<file path="src/rtl/instr_prefetch_queue.sv">
// instr_prefetch_queue: circular prefetch queue presenting the oldest fetched word, pre-split into opcode/DA/AA/BA
module instr_prefetch_queue #(
  parameter int IW    = 16,
  parameter int OPW   = 4,
  parameter int RW    = 4,
  parameter int DEPTH = 4
) (
  input  logic                     clk,
  input  logic                     reset,
  input  logic                     IL,
  input  logic [IW-1:0]            IR,
  output logic                     il_ready,
  input  logic                     next,
  input  logic                     flush,
  output logic                     ir_valid,
  output logic [IW-1:0]            instr,
  output logic [OPW-1:0]           opcode,
  output logic [RW-1:0]            DA,
  output logic [RW-1:0]            AA,
  output logic [RW-1:0]            BA,
  output logic [$clog2(DEPTH):0]   count
);
  localparam int AW = $clog2(DEPTH);
  localparam int CW = AW + 1;

  logic [IW-1:0] r_mem [DEPTH];
  logic [AW-1:0] r_wp, r_rp;
  logic [CW-1:0] r_count;
  logic          w_push, w_pop;
  logic [IW-1:0] w_head;

  assign il_ready = r_count != CW'(DEPTH);
  assign ir_valid = r_count != '0;
  assign w_push   = IL && il_ready && !flush;
  assign w_pop    = next && ir_valid && !flush;
  assign count    = r_count;

  always_ff @(posedge clk or negedge reset)
    if (!reset) begin
      r_wp    <= '0;
      r_rp    <= '0;
      r_count <= '0;
    end else if (flush) begin
      r_wp    <= '0;
      r_rp    <= '0;
      r_count <= '0;
    end else begin
      if (w_push) r_wp <= r_wp + 1'b1;
      if (w_pop)  r_rp <= r_rp + 1'b1;
      r_count <= r_count + CW'(w_push) - CW'(w_pop);
    end

  // storage is never reset; stale words are hidden by the ir_valid gating below
  always_ff @(posedge clk)
    if (w_push) r_mem[r_wp] <= IR;

  always_comb begin
    w_head = ir_valid ? r_mem[r_rp] : '0;
    instr  = w_head;
    opcode = w_head[IW-1:IW-OPW];
    DA     = w_head[3*RW-1:2*RW];
    AA     = w_head[2*RW-1:RW];
    BA     = w_head[RW-1:0];
  end
endmodule

</file>
<file path="config.mk">
export PLATFORM = asap7
export DESIGN_NAME = instr_prefetch_queue
export DESIGN_NICKNAME = d
export VERILOG_FILES = /design/src/rtl/instr_prefetch_queue.sv
export SDC_FILE = /design/constraint.sdc
export NUM_CORES = 1
export LEC_CHECK = 0
export ABC_AREA = 1
export BUFFER_PORTS_ARGS = -buffer_cell BUFx2_ASAP7_75t_R
export CORE_MARGIN = 1.2
export CORE_UTILIZATION = 52
export CORNER = WC
export DETAILED_ROUTE_END_ITERATION = 7
export PLACE_DENSITY = 0.83
export SETUP_SLACK_MARGIN = 30.0
export SYNTH_ARGS = -nofsm -noshare
export SYNTH_HDL_FRONTEND = slang
export SYNTH_SLANG_ARGS = --single-unit
</file>
<file path="constraint.sdc">
# times in ps, capacitances in fF
create_clock -name clk -period 410 [get_ports clk]
set_input_delay 41 -clock clk [delete_from_list [all_inputs] [get_ports clk]]
set_output_delay 41 -clock clk [all_outputs]
set_load 2 [all_outputs]
</file>
# Word-level counts from Yosys, hierarchy flattened
# Memory sizes are Yosys's and may differ from the RTL's.
# Index checks and enable logic that the tools add are counted.
dict set report classes {
  add_sub_neg 4
  eq_ne 1
  muxes 8
  reduce_logical 8
}
# operator count
set ops {}
lappend ops {{$mux W16} 1}
lappend ops {{$mux W2} 4}
lappend ops {{$add A2 B1 Y2 const B} 2}
lappend ops {{$logic_and A1 B1 Y1} 4}
lappend ops {{$reduce_bool A2 Y1} 2}
lappend ops {{$add A3 B1 Y3} 1}
lappend ops {{$mux W3} 1}
lappend ops {{$ne A3 B3 Y1 const B} 1}
lappend ops {{$reduce_bool A3 Y1} 1}
lappend ops {{$sub A3 B1 Y3} 1}
lappend ops {{$mux W1} 2}
lappend ops {{$logic_not A1 Y1} 1}
dict set report word_totals {
  reg_bits 7
  ram_bits 64
  out_inout_bits 37
  mem_count 1
}
# memory depth word_bits rd rd_clocked_by_memory_dff write_ports line_no
set mem_list {}
lappend mem_list {r_mem 4 16 1 0 1 26} ;# logic [IW-1:0] r_mem [DEPTH];

# Logic depth before layout (Yosys ltp)
# Gate-level depths: netlist of the first run.
dict set report logic_depth {
  ltp_word 6
  mapped_depth 8
  mapped_depth_nobuf 8
}

# Worst setup path before layout of the first run
# Ideal clock, no wire load.
dict set report synth_timing {
  path_kind {reg2reg}
  startpoint {reg r_count[1] (netlist: count[1])}
  endpoint {reg r_count[1] (netlist: count[1])}
  setup_time_ps 38.0
  arrival_time_ps 397.6
  required_time_ps 372.0
  setup_slack_ps -25.6
  path_stages_with_launch 7
  path_buffers 0
  period_less_slack_ps 435.6
  path_cell_list {DFFASRHQNx1 NAND2x2 OAI21x1 XOR2x2 AND2x2 FAx1 NOR2x1}
}
dict set report synth_via {
  elab_chain_cells 6
  word_cells_on_any_way 9
}
# element line_no
set synth_rtl {}
lappend synth_rtl {{start: declaration} 28} ;# logic [CW-1:0] r_count;
lappend synth_rtl {{start signal: assignment} 50} ;# r_count <= r_count + CW'(w_push) - CW'(w_pop);
lappend synth_rtl {{$ne A3 B3 Y1} 32} ;# assign il_ready = r_count != CW'(DEPTH);
lappend synth_rtl {{$logic_and A1 B1 Y1 (2 in a row)} 34} ;# assign w_push = IL && il_ready && !flush;
lappend synth_rtl {{$add A3 B1 Y3} 50}
lappend synth_rtl {{$sub A3 B1 Y3 (*)} 50}
lappend synth_rtl {{$mux W3 (*)} 43} ;# end else if (flush) begin
# Every way passes the cells marked *; elsewhere a longest branch is shown, timed or not.
# A chain may end at the register's enable or synchronous reset.

# Worst setup path after layout of the first run
dict set report layout_timing {
  startpoint {reg r_rp[0]}
  endpoint {out instr[3]}
}
dict set report layout_via {
  elab_chain_cells 2
}
# element line_no
set layout_rtl {}
lappend layout_rtl {{start: declaration} 27} ;# logic [AW-1:0] r_wp, r_rp;
lappend layout_rtl {{start signal: assignment} 49} ;# if (w_pop) r_rp <= r_rp + 1'b1;
lappend layout_rtl {{$mem_v2 Z4 W16} -}
lappend layout_rtl {{$mux W16} 58} ;# w_head = ir_valid ? r_mem[r_rp] : '0;
lappend layout_rtl {{end: declaration} 16} ;# output logic [IW-1:0] instr,
# Every way passes these cells.

==> results of run 1 <==
## power by group
group	internal, mW	switching [mW]
Sequential	0.296	0.0417
Combinational	0.252	0.228
Clock	0.0600	0.0584
Total	0.607	0.328
## layer usage
metal	part of all wire, %	wire, um	vias up
M7	0.25	3	-
M2	31	374	2141
M1	-	-	1517
M3	53	638	313
M4	12	149	60
M6	0	0	2
M5	3.7	45	2
## placed cells by master, fill, tap and decap left out, types with 7 or more instances in the layout
cell         instances
DFFHQNx1            64
AO21x1             130
OAI21x1             70
BUFx2               64
BUFx6f              33
DFFASRHQNx1          7
BUFx3               47
TIEHIx1              7
INVx1               20
AOI21x1             17
## critical path: stages (launching register included)
cell and delay [ps]:
DFFASRHQNx1 102, BUFx3 38, INVx5 19, BUFx12f 30, AO21x1 33, AO21x1 38, AOI21x1 26, BUFx3 35
## state kept, by name, summed over array words and instances, names as in the netlist
name   flops
r_wp       2
r_mem     64
r_rp       2
count      3
## what timing repair did
action | CTS | global route
hold buffers | 22 | 0
gates resized for setup | 102 | 25
cloned | 10 | 1
endpoints found under the hold margin | 74 | 0
setup buffers | 27 | 4
endpoints found under the setup margin | 101 | 104
pin swaps | 16 | 18
## final cells by class
| cell class | instances | area, sq um | share of cell area [%] |
|---|---|---|---|
| flip-flops and latches | 71 | 21.3 | 32.7 |
| tie cells | 7 | 0.306 | 0.470 |
| multi-input cells | 241 | 24.5 | 37.6 |
| well taps | 72 | 2.10 | 3.22 |
| clock inverters | 2 | 0.190 | 0.291 |
| clock buffers | 14 | 1.69 | 2.59 |
| repair buffers | 138 | 13.7 | 21.0 |
| inverters | 27 | 1.39 | 2.12 |
## cells by family (layout without fill, tap and decap cells)
group | Yosys count | after routing | synth area share (%)
flip-flops | 71 | 71 | 41.8
buffers and inverters | 72 | 181 | 10.3
other | 1 | 7 | 0.0858
XOR/XNOR | 2 | 2 | 0.629
adder cells (fa/ha/maj) | 1 | 1 | 0.400
AND/OR/NAND/NOR | 20 | 20 | 4.37
AO/OA/AOI/OAI | 218 | 218 | 42.4
## worst min path at each step
stage / depth (start not counted) / start / slack (ps) / endpoint
2_1_floorplan: 0 / reset / 13 / count[0]$_DFF_PN0_
3_3_place_gp: 1 / reset / 42 / count[1]$_DFF_PN0_
3_5_place_dp: 1 / reset / 43 / count[1]$_DFF_PN0_
4_1_cts: 4 / flush / 11 / count[2]$_DFF_PN0_
5_1_grt: 4 / IR[4] / 8 / r_mem[1][4]$_DFFE_PP_
6_report: 4 / flush / 10 / count[2]$_DFF_PN0_
## stage by stage
stage | std cells | area, sq um | util, % | setup WS [ps] | hold slack (ps)
floorplan | 391 | 51.7 | - | -19.9 | 12.8
global placement | 492 | 55.2 | 57.8 | 16.2 | 41.6
detailed placement | 492 | 55.2 | 57.8 | 6.26 | 43.1
CTS | 567 | 64.1 | 67.1 | -40.8 | 10.5
global route | 572 | 65.2 | 68.2 | -66.9 | 8.38
finish | 572 | 65.2 | 68.2 | -51.6 | 10.2
==> metrics, run 1 <==
Post-synth ARST share 9.86%; number of routed nets with antenna violations 0; core area 95.5 sq um; synthesized area per cell 0.132 sq um; clock sink count 71; CP endpoint instr[3]; R2R Setup Slk -10 ps; fin crit period 462 ps; Initial Util 53.4%; Die H 12.3 um; status finished with violations; fraction of layout cells with a size suffix above 1 35.4%; die width 12.3 um; reg2reg end r_mem[0][7]$_DFFE_PP_; Routed WL per cell 2.12 um; RSZ-0062 raised after global routing true; final setup fails 61; critical path data required time 369 ps; vias in the first global route 3818; ranking of synthesized cells by area DFFHQNx1, AO21x1, OAI21x1, DFFASRHQNx1, BUFx2; failing checks negative setup slack; # port buffers 57; Synth area leader DFFHQNx1; Sum Neg Setup Slack -1558 ps; Worst Reg-to-Reg Cells 8; clock latency on the worst-skew pair 98 ps; relative slew slack 31.2%; crit-path max FO 7; total power 0.937 mW; yosys warns 1; Root Driver BUFx2; first-pass GRT wire length 1880 um; synth unique cells 23; worst vdd ir 0.00535 V; Critical R2R Launch count[1]$_DFF_PN0_; maximum clock rate 2170 MHz; CP Class reg2out; Final GP Congestion 0.542; CTS tree done; number of diodes 0; # DRC 0; Area Overhead vs Synth 27.8%; count leader, synth AO21x1; Detailed Route WL 1210 um; top post-synthesis cells by count AO21x1, OAI21x1, DFFHQNx1; Hold WC Path Type in2reg; Pleak 872 nW; Initial DRC Count 69; Total GRT Usage 9.80%; Reg clk slew, reported paths 57 ps; CP startpoint kind flip-flop; Post-synth top flop DFFHQNx1; clk buf depth 2; GR Overflow Total 0; M4 Usage GRT 2.12%; post-route setup slack -51.6 ps; synthesized instance count 385; #FFs+latches synth 71; TritonCTS Buffers 9; Final Slew Violations 0; detail-routed via count per cell 7.05; # fillers 437; clock skew 9.58 ps; Critical Path Start r_rp[0]$_DFFE_PN0P_; Netlist Area Pre-Place 51.0 sq um; M2 Usage GRT 20.3%; floorplan row count 36; vias 4035; Fin. Hold Viols 0; Tcrit/Tclk final 113%; M3 Use GR 21.8%; largest net degree at the start of global routing 36; most used routing layer M3; Setup crit end kind output pin; Worst EP arrival 421 ps; power density of the placed cells 14400 nW/um^2; H-tree Lvls 3; register area share after synthesis 41.8%; post-DP HPWL 676 um; DR pass1 iterations 4; Synth top area share 36.6%; IO Pins 58; Die Footprint 151 sq um; Worst-Margin Slew 220 ps; maxcap violations 0; Final nets 517
Power figures use the tool's default switching activity.
==> run 2, diff against run 1 <==
--- a/config.mk
+++ b/config.mk
@@ -11,6 +11,7 @@
 export CORE_UTILIZATION = 52
 export CORNER = WC
 export DETAILED_ROUTE_END_ITERATION = 7
+export HOLD_SLACK_MARGIN = 12.0
 export PLACE_DENSITY = 0.83
 export SETUP_SLACK_MARGIN = 30.0
 export SYNTH_ARGS = -nofsm -noshare
==> run 2 against run 1 <==
  * The run still ends with negative setup slack unresolved
  * Maximum frequency shrank 0.35%
  * Register-to-register slack hardly changed
  * Non-clock buffer count rose by 10
  * Clock skew hardly changed
  * First-iteration DRC count grew 33%
  * Die area did not move
  * Clock power about the same
  * Count of clock-buffer cells in the layout unchanged
  * Design area up 1.1%
  * Critical path type unchanged
  * Critical endpoint unchanged
==> metrics, run 2 (synthesis gave the netlist of run 1 again) <==
post-layout instance area 65.9 sq um; Top reg by flops r_mem; Buf+Inv Stages, Crit Path 4; failing checks negative setup slack; Die H 12.3 um; critical path data required time 369 ps; Internal 0.608 mW; Total GRT Usage 9.89%; Switch Pwr 0.329 mW; RSZ-0062 raised after global routing true; worst vdd ir 0.00535 V; relative slew slack 29.7%; H-tree Lvls 3; Die Footprint 151 sq um; Area Overhead vs Synth 29.2%; IO Pins 58; TritonCTS Buffers 9; Initial DRC Count 92; CP peak stage delay 102 ps; detail-routed via count per cell 7.05; Gate power share 51.4%; power density of the placed cells 14200 nW/um^2; vias in the first global route 3853; Fin. Hold Viols 0; maxcap violations 0; die width 12.3 um; Worst-Margin Slew 225 ps; total power 0.939 mW; Final Slew Violations 0; Largest register FFs 64; post-DP HPWL 676 um; clock latency on the worst-skew pair 98 ps; clock skew 9.56 ps; Root Driver BUFx2; Post-Place Cell Area 55.2 sq um; fin crit period 463 ps; status finished with violations; Routed WL per cell 2.10 um; Worst EP arrival 422 ps; number of diodes 0; clock power share 12.6%; vias 4102; crit-path max FO 7; DR pass1 iterations 4; clock sink count 71; Util after Layout 69.0%; Final GP Congestion 0.542; Reg power frac 36.0%; number of routed nets with antenna violations 0; switching share of power 35.1%; post-route setup slack -53.2 ps; fraction of layout cells with a size suffix above 1 36.7%; Setup crit end kind output pin; clk buf depth 2; CTS tree done; Initial Util 53.4%; floorplan row count 36; core area 95.5 sq um; CP startpoint kind flip-flop; commonest cells after routing, fill and taps aside AO21x1, BUFx2, OAI21x1, DFFHQNx1, BUFx3; top cell family by delay on the critical path buffers and inverters; first-pass GRT wire length 1900 um; # port buffers 57; # DRC 0; Reg clk slew, reported paths 57 ps; final setup fails 62; Min Hold Slack 14.4 ps; Pleak 882 nW; most common cell after layout, fill and taps aside AO21x1; Hold WC Path Type in2reg; Final nets 527; CP Class reg2out; maximum clock rate 2160 MHz; Detailed Route WL 1220 um; Tcrit/Tclk final 113%; GR Overflow Total 0; CP max stage cell DFFASRHQNx1; largest net degree at the start of global routing 36; critical path, cell by cell BUFx3 -> INVx5 -> BUFx12f -> AO21x1 -> AO21x1 -> AOI21x1 -> BUFx3
## run 2: changes by cell type in the layout (fill, tap and decap cells not counted)
| cell | delta |
|---|---|
| BUFx2 | +10 |
## run 2: power by group through the flow
stage               logic [mW]  registers (mW)  clock network (mW)
floorplan                0.331           0.339                   0
global placement         0.385           0.343                   0
detailed placement       0.391           0.345                   0
CTS                      0.469           0.336               0.118
global route             0.503           0.342               0.122
finish                   0.483           0.338               0.119
## run 2: repair_timing
item | in CTS | in global routing
setup endpoints to repair | 101 | 104
endpoints found under the hold margin | 76 | 6
setup buffers | 27 | 4
pin swaps | 16 | 18
resized for setup | 102 | 25
hold buffers | 30 | 2
gates cloned | 10 | 1
## run 2: area by class of cell
| type | instances | area, sq um |
|---|---|---|
| clock inverter | 2 | 0.190 |
| inverter | 27 | 1.39 |
| tie | 7 | 0.306 |
| clock buffer | 14 | 1.69 |
| multi-input combinational | 241 | 24.5 |
| tap | 72 | 2.10 |
| fill | 442 | 29.6 |
| sequential | 71 | 21.3 |
| timing repair buffer | 148 | 14.4 |
## run 2: through the flow
step / std cells / TNS, ps / worst slack (ps)
after floorplan: 391 / -130 / -19.9
after global placement: 492 / 0 / 16.2
final: 582 / -1549 / -53.2
after CTS: 575 / -1221 / -40.8
after global routing: 582 / -2708 / -66.9
after detailed placement: 492 / 0 / 6.26
## run 2: worst min-delay path: stages
cell and delay, ps:
BUFx2 19, BUFx2 35, NOR2x1 17, AO21x1 30
## run 2: worst paths after layout
kind / from / cells after the start / slack [ps] / end
min: flush / 4 / 14 / r_wp[0]$_DFFE_PN0P_
max in group asynchronous: reset / 5 / 355 / count[2]$_DFF_PN0_
min reg2reg: r_mem[3][0]$_DFFE_PP_ / 2 / 92 / r_mem[3][0]$_DFFE_PP_
max reg2reg: count[0]$_DFF_PN0_ / 7 / -9 / count[1]$_DFF_PN0_
max: r_rp[0]$_DFFE_PN0P_ / 7 / -53 / instr[3]
min in group asynchronous: reset / 5 / 18 / count[0]$_DFF_PN0_
## run 2: routing by layer
| layer | wire (um) | global-route usage, % |
|---|---|---|
| M7 | 0 | 0 |
| M5 | 41 | 3.17 |
| M3 | 651 | 22.0 |
| M6 | 0 | 0 |
| M4 | 146 | 2.20 |
| M2 | 382 | 20.3 |
==> run 3, diff against run 2 <==
--- a/config.mk
+++ b/config.mk
@@ -7,12 +7,12 @@
 export LEC_CHECK = 0
 export ABC_AREA = 1
 export BUFFER_PORTS_ARGS = -buffer_cell BUFx2_ASAP7_75t_R
-export CORE_MARGIN = 1.2
-export CORE_UTILIZATION = 52
+export CORE_MARGIN = 1
+export CORE_UTILIZATION = 33
 export CORNER = WC
 export DETAILED_ROUTE_END_ITERATION = 7
 export HOLD_SLACK_MARGIN = 12.0
-export PLACE_DENSITY = 0.83
+export PLACE_DENSITY = 0.6
 export SETUP_SLACK_MARGIN = 30.0
 export SYNTH_ARGS = -nofsm -noshare
 export SYNTH_HDL_FRONTEND = slang
==> run 3 against run 2 <==
  * The run still ends with negative setup slack unresolved
  * Hold slack better by 8.5 ps
  * First-iteration DRC count decreased by 26%
  * Count of clock-buffer cells in the layout up 1
  * Setup slack improved by 16 ps
  * Clock skew fell by 5.0 ps
  * Wire length is 3.4% lower
  * Largest cell class unchanged
  * Design area down 1.4%
  * Via count fell by 6.3%
  * Combinational power down 6.8%
  * Global-route usage shrank 2.8 points
  * Highest routed layer unchanged
==> metrics, run 3 (synthesis gave the netlist of run 1 again) <==
maximum clock rate 2230 MHz; number of routed nets with antenna violations 0; post-DP HPWL 725 um; maxcap violations 0; Fin. Hold Viols 0; Top reg by flops r_mem; R2R Setup Slk -31 ps; status finished with violations; Critical R2R Launch count[1]$_DFF_PN0_; CP max stage cell DFFASRHQNx1; vias 3845; # port buffers 57; reg2reg end count[1]$_DFF_PN0_; final setup fails 99; RSZ-0062 raised after global routing true; clock latency on the worst-skew pair 90 ps; TritonCTS Buffers 9; CP most frequent cell AO21x1; die width 14.4 um; failing checks negative setup slack; clock skew 4.61 ps; most common cell after layout, fill and taps aside AO21x1; total power 0.935 mW; vias in the first global route 3554; critical path, cell by cell INVx2 -> BUFx12f -> AO21x1 -> AO21x1 -> AOI21x1 -> BUFx3; CTS tree done; DRT M2 WL 453 um; Pleak 850 nW; Critical Path Start r_rp[0]$_DFFE_PN0P_; largest net degree at the start of global routing 36; critical path data required time 369 ps; GR Overflow Total 0; relative slew slack 52.6%; fin crit period 448 ps; Util after Layout 43.3%; clock sink count 71; Die H 14.4 um; CP startpoint kind flip-flop; H-tree Lvls 3; M3 wire length 571 um; core area 150 sq um; Hold Startpoint IR[9]; CP peak stage delay 109 ps; crit-path max FO 24; Buf+Inv Stages, Crit Path 3; top cell family by delay on the critical path flip-flops; Hold WC Path Type in2reg; Total GRT Usage 7.06%; detail-routed via count per cell 6.61; Final nets 509; number of diodes 0; Final Slew Violations 0; Die Footprint 208 sq um; Reg clk slew, reported paths 37 ps; first-pass GRT wire length 1830 um; IO Pins 58; # DRC 0; Initial DRC Count 68; Area Overhead vs Synth 27.4%; Final GP Congestion 0.509; worst vdd ir 0.00335 V; Root Driver BUFx4; power density of the placed cells 14400 nW/um^2; floorplan row count 45; Largest register FFs 64; Finished Layout Cells 582; Levels on crit path 6; post-route setup slack -37.6 ps; # placed instances 514; DR pass1 iterations 5; Worst EP arrival 407 ps; Detailed Route WL 1180 um; fraction of layout cells with a size suffix above 1 33.9%; CP Class reg2out; Worst Reg-to-Reg Cells 8; clk buf depth 2; Initial Util 33.9%; Routed WL per cell 2.03 um; Tcrit/Tclk final 109%; Worst-Margin Slew 152 ps; WL M4 112 um; CP endpoint AA[0]; Setup crit end kind output pin; Min Hold Slack 22.9 ps; commonest cells after routing, fill and taps aside AO21x1, OAI21x1, DFFHQNx1, BUFx2, BUFx3
==> run 3: changes by cell type in the layout (fill, tap and decap cells not counted), sizes merged <==
cell and change:
INV -1, BUF -17
==> run 3: timing repair <==
action	in CTS	in global routing
endpoints found under the hold margin	74	0
setup buffers	20	4
endpoints found under the setup margin	101	104
resized for setup	57	35
hold buffers	22	0
pin swaps	10	11
cloned	5	1
==> run 3: cell type report <==
| class | instances | area, sq um |
|---|---|---|
| Clock inverter | 1 | 0.102 |
| Tie cell | 7 | 0.306 |
| Sequential cell | 71 | 21.3 |
| Multi-Input combinational cell | 241 | 24.5 |
| Fill cell | 724 | 85.3 |
| Timing Repair Buffer | 130 | 12.5 |
| Clock buffer | 15 | 2.39 |
| Inverter | 27 | 1.27 |
| Tap cell | 90 | 2.62 |
==> run 3: power by group <==
group | total [mW] | internal [mW] | switching (mW) | leakage [nW]
Clock | 0.149 | 0.0915 | 0.0577 | 47.7
Sequential | 0.336 | 0.297 | 0.0396 | 217
Combinational | 0.450 | 0.233 | 0.217 | 586
==> run 3: routing by layer <==
layer	part of all wire [%]	up-vias	GRT usage, %
M4	9.5	43	1.68
M1	-	1502	-
M2	38	2079	16.3
M6	0	0	0
M7	0	-	0
M3	48	221	13.7
M5	3.6	0	2.83
==> run 3: worst min path at each step <==
stage,endpoint,slack [ps],cells after the start
final,r_mem[2][9]$_DFFE_PP_,23,4
after global routing,r_mem[3][12]$_DFFE_PP_,18,4
after CTS,r_mem[2][9]$_DFFE_PP_,20,4
after detailed placement,count[2]$_DFF_PN0_,43,1
after global placement,count[2]$_DFF_PN0_,43,1
after floorplan,count[0]$_DFF_PN0_,13,0
==> run 3: stage by stage <==
step / area [sq um] / setup slack, ps / TNS, ps
floorplan: 51.7 / -19.9 / -130
global placement: 56.0 / 4.99 / 0
detailed placement: 56.0 / -0.805 / -0.805
CTS: 63.8 / -43.0 / -1256
global route: 65.0 / -54.8 / -3171
finish: 65.0 / -37.6 / -1914
==> run 3: worst register-to-register path, stage by stage, from the launching register on <==
cell	delay, ps
DFFASRHQNx1	112
NAND2x2	33
BUFx3	32
BUFx6f	23
OAI21x1	23
XOR2x2	61
AND2x4	32
FAx1	75
NOR2x1	26
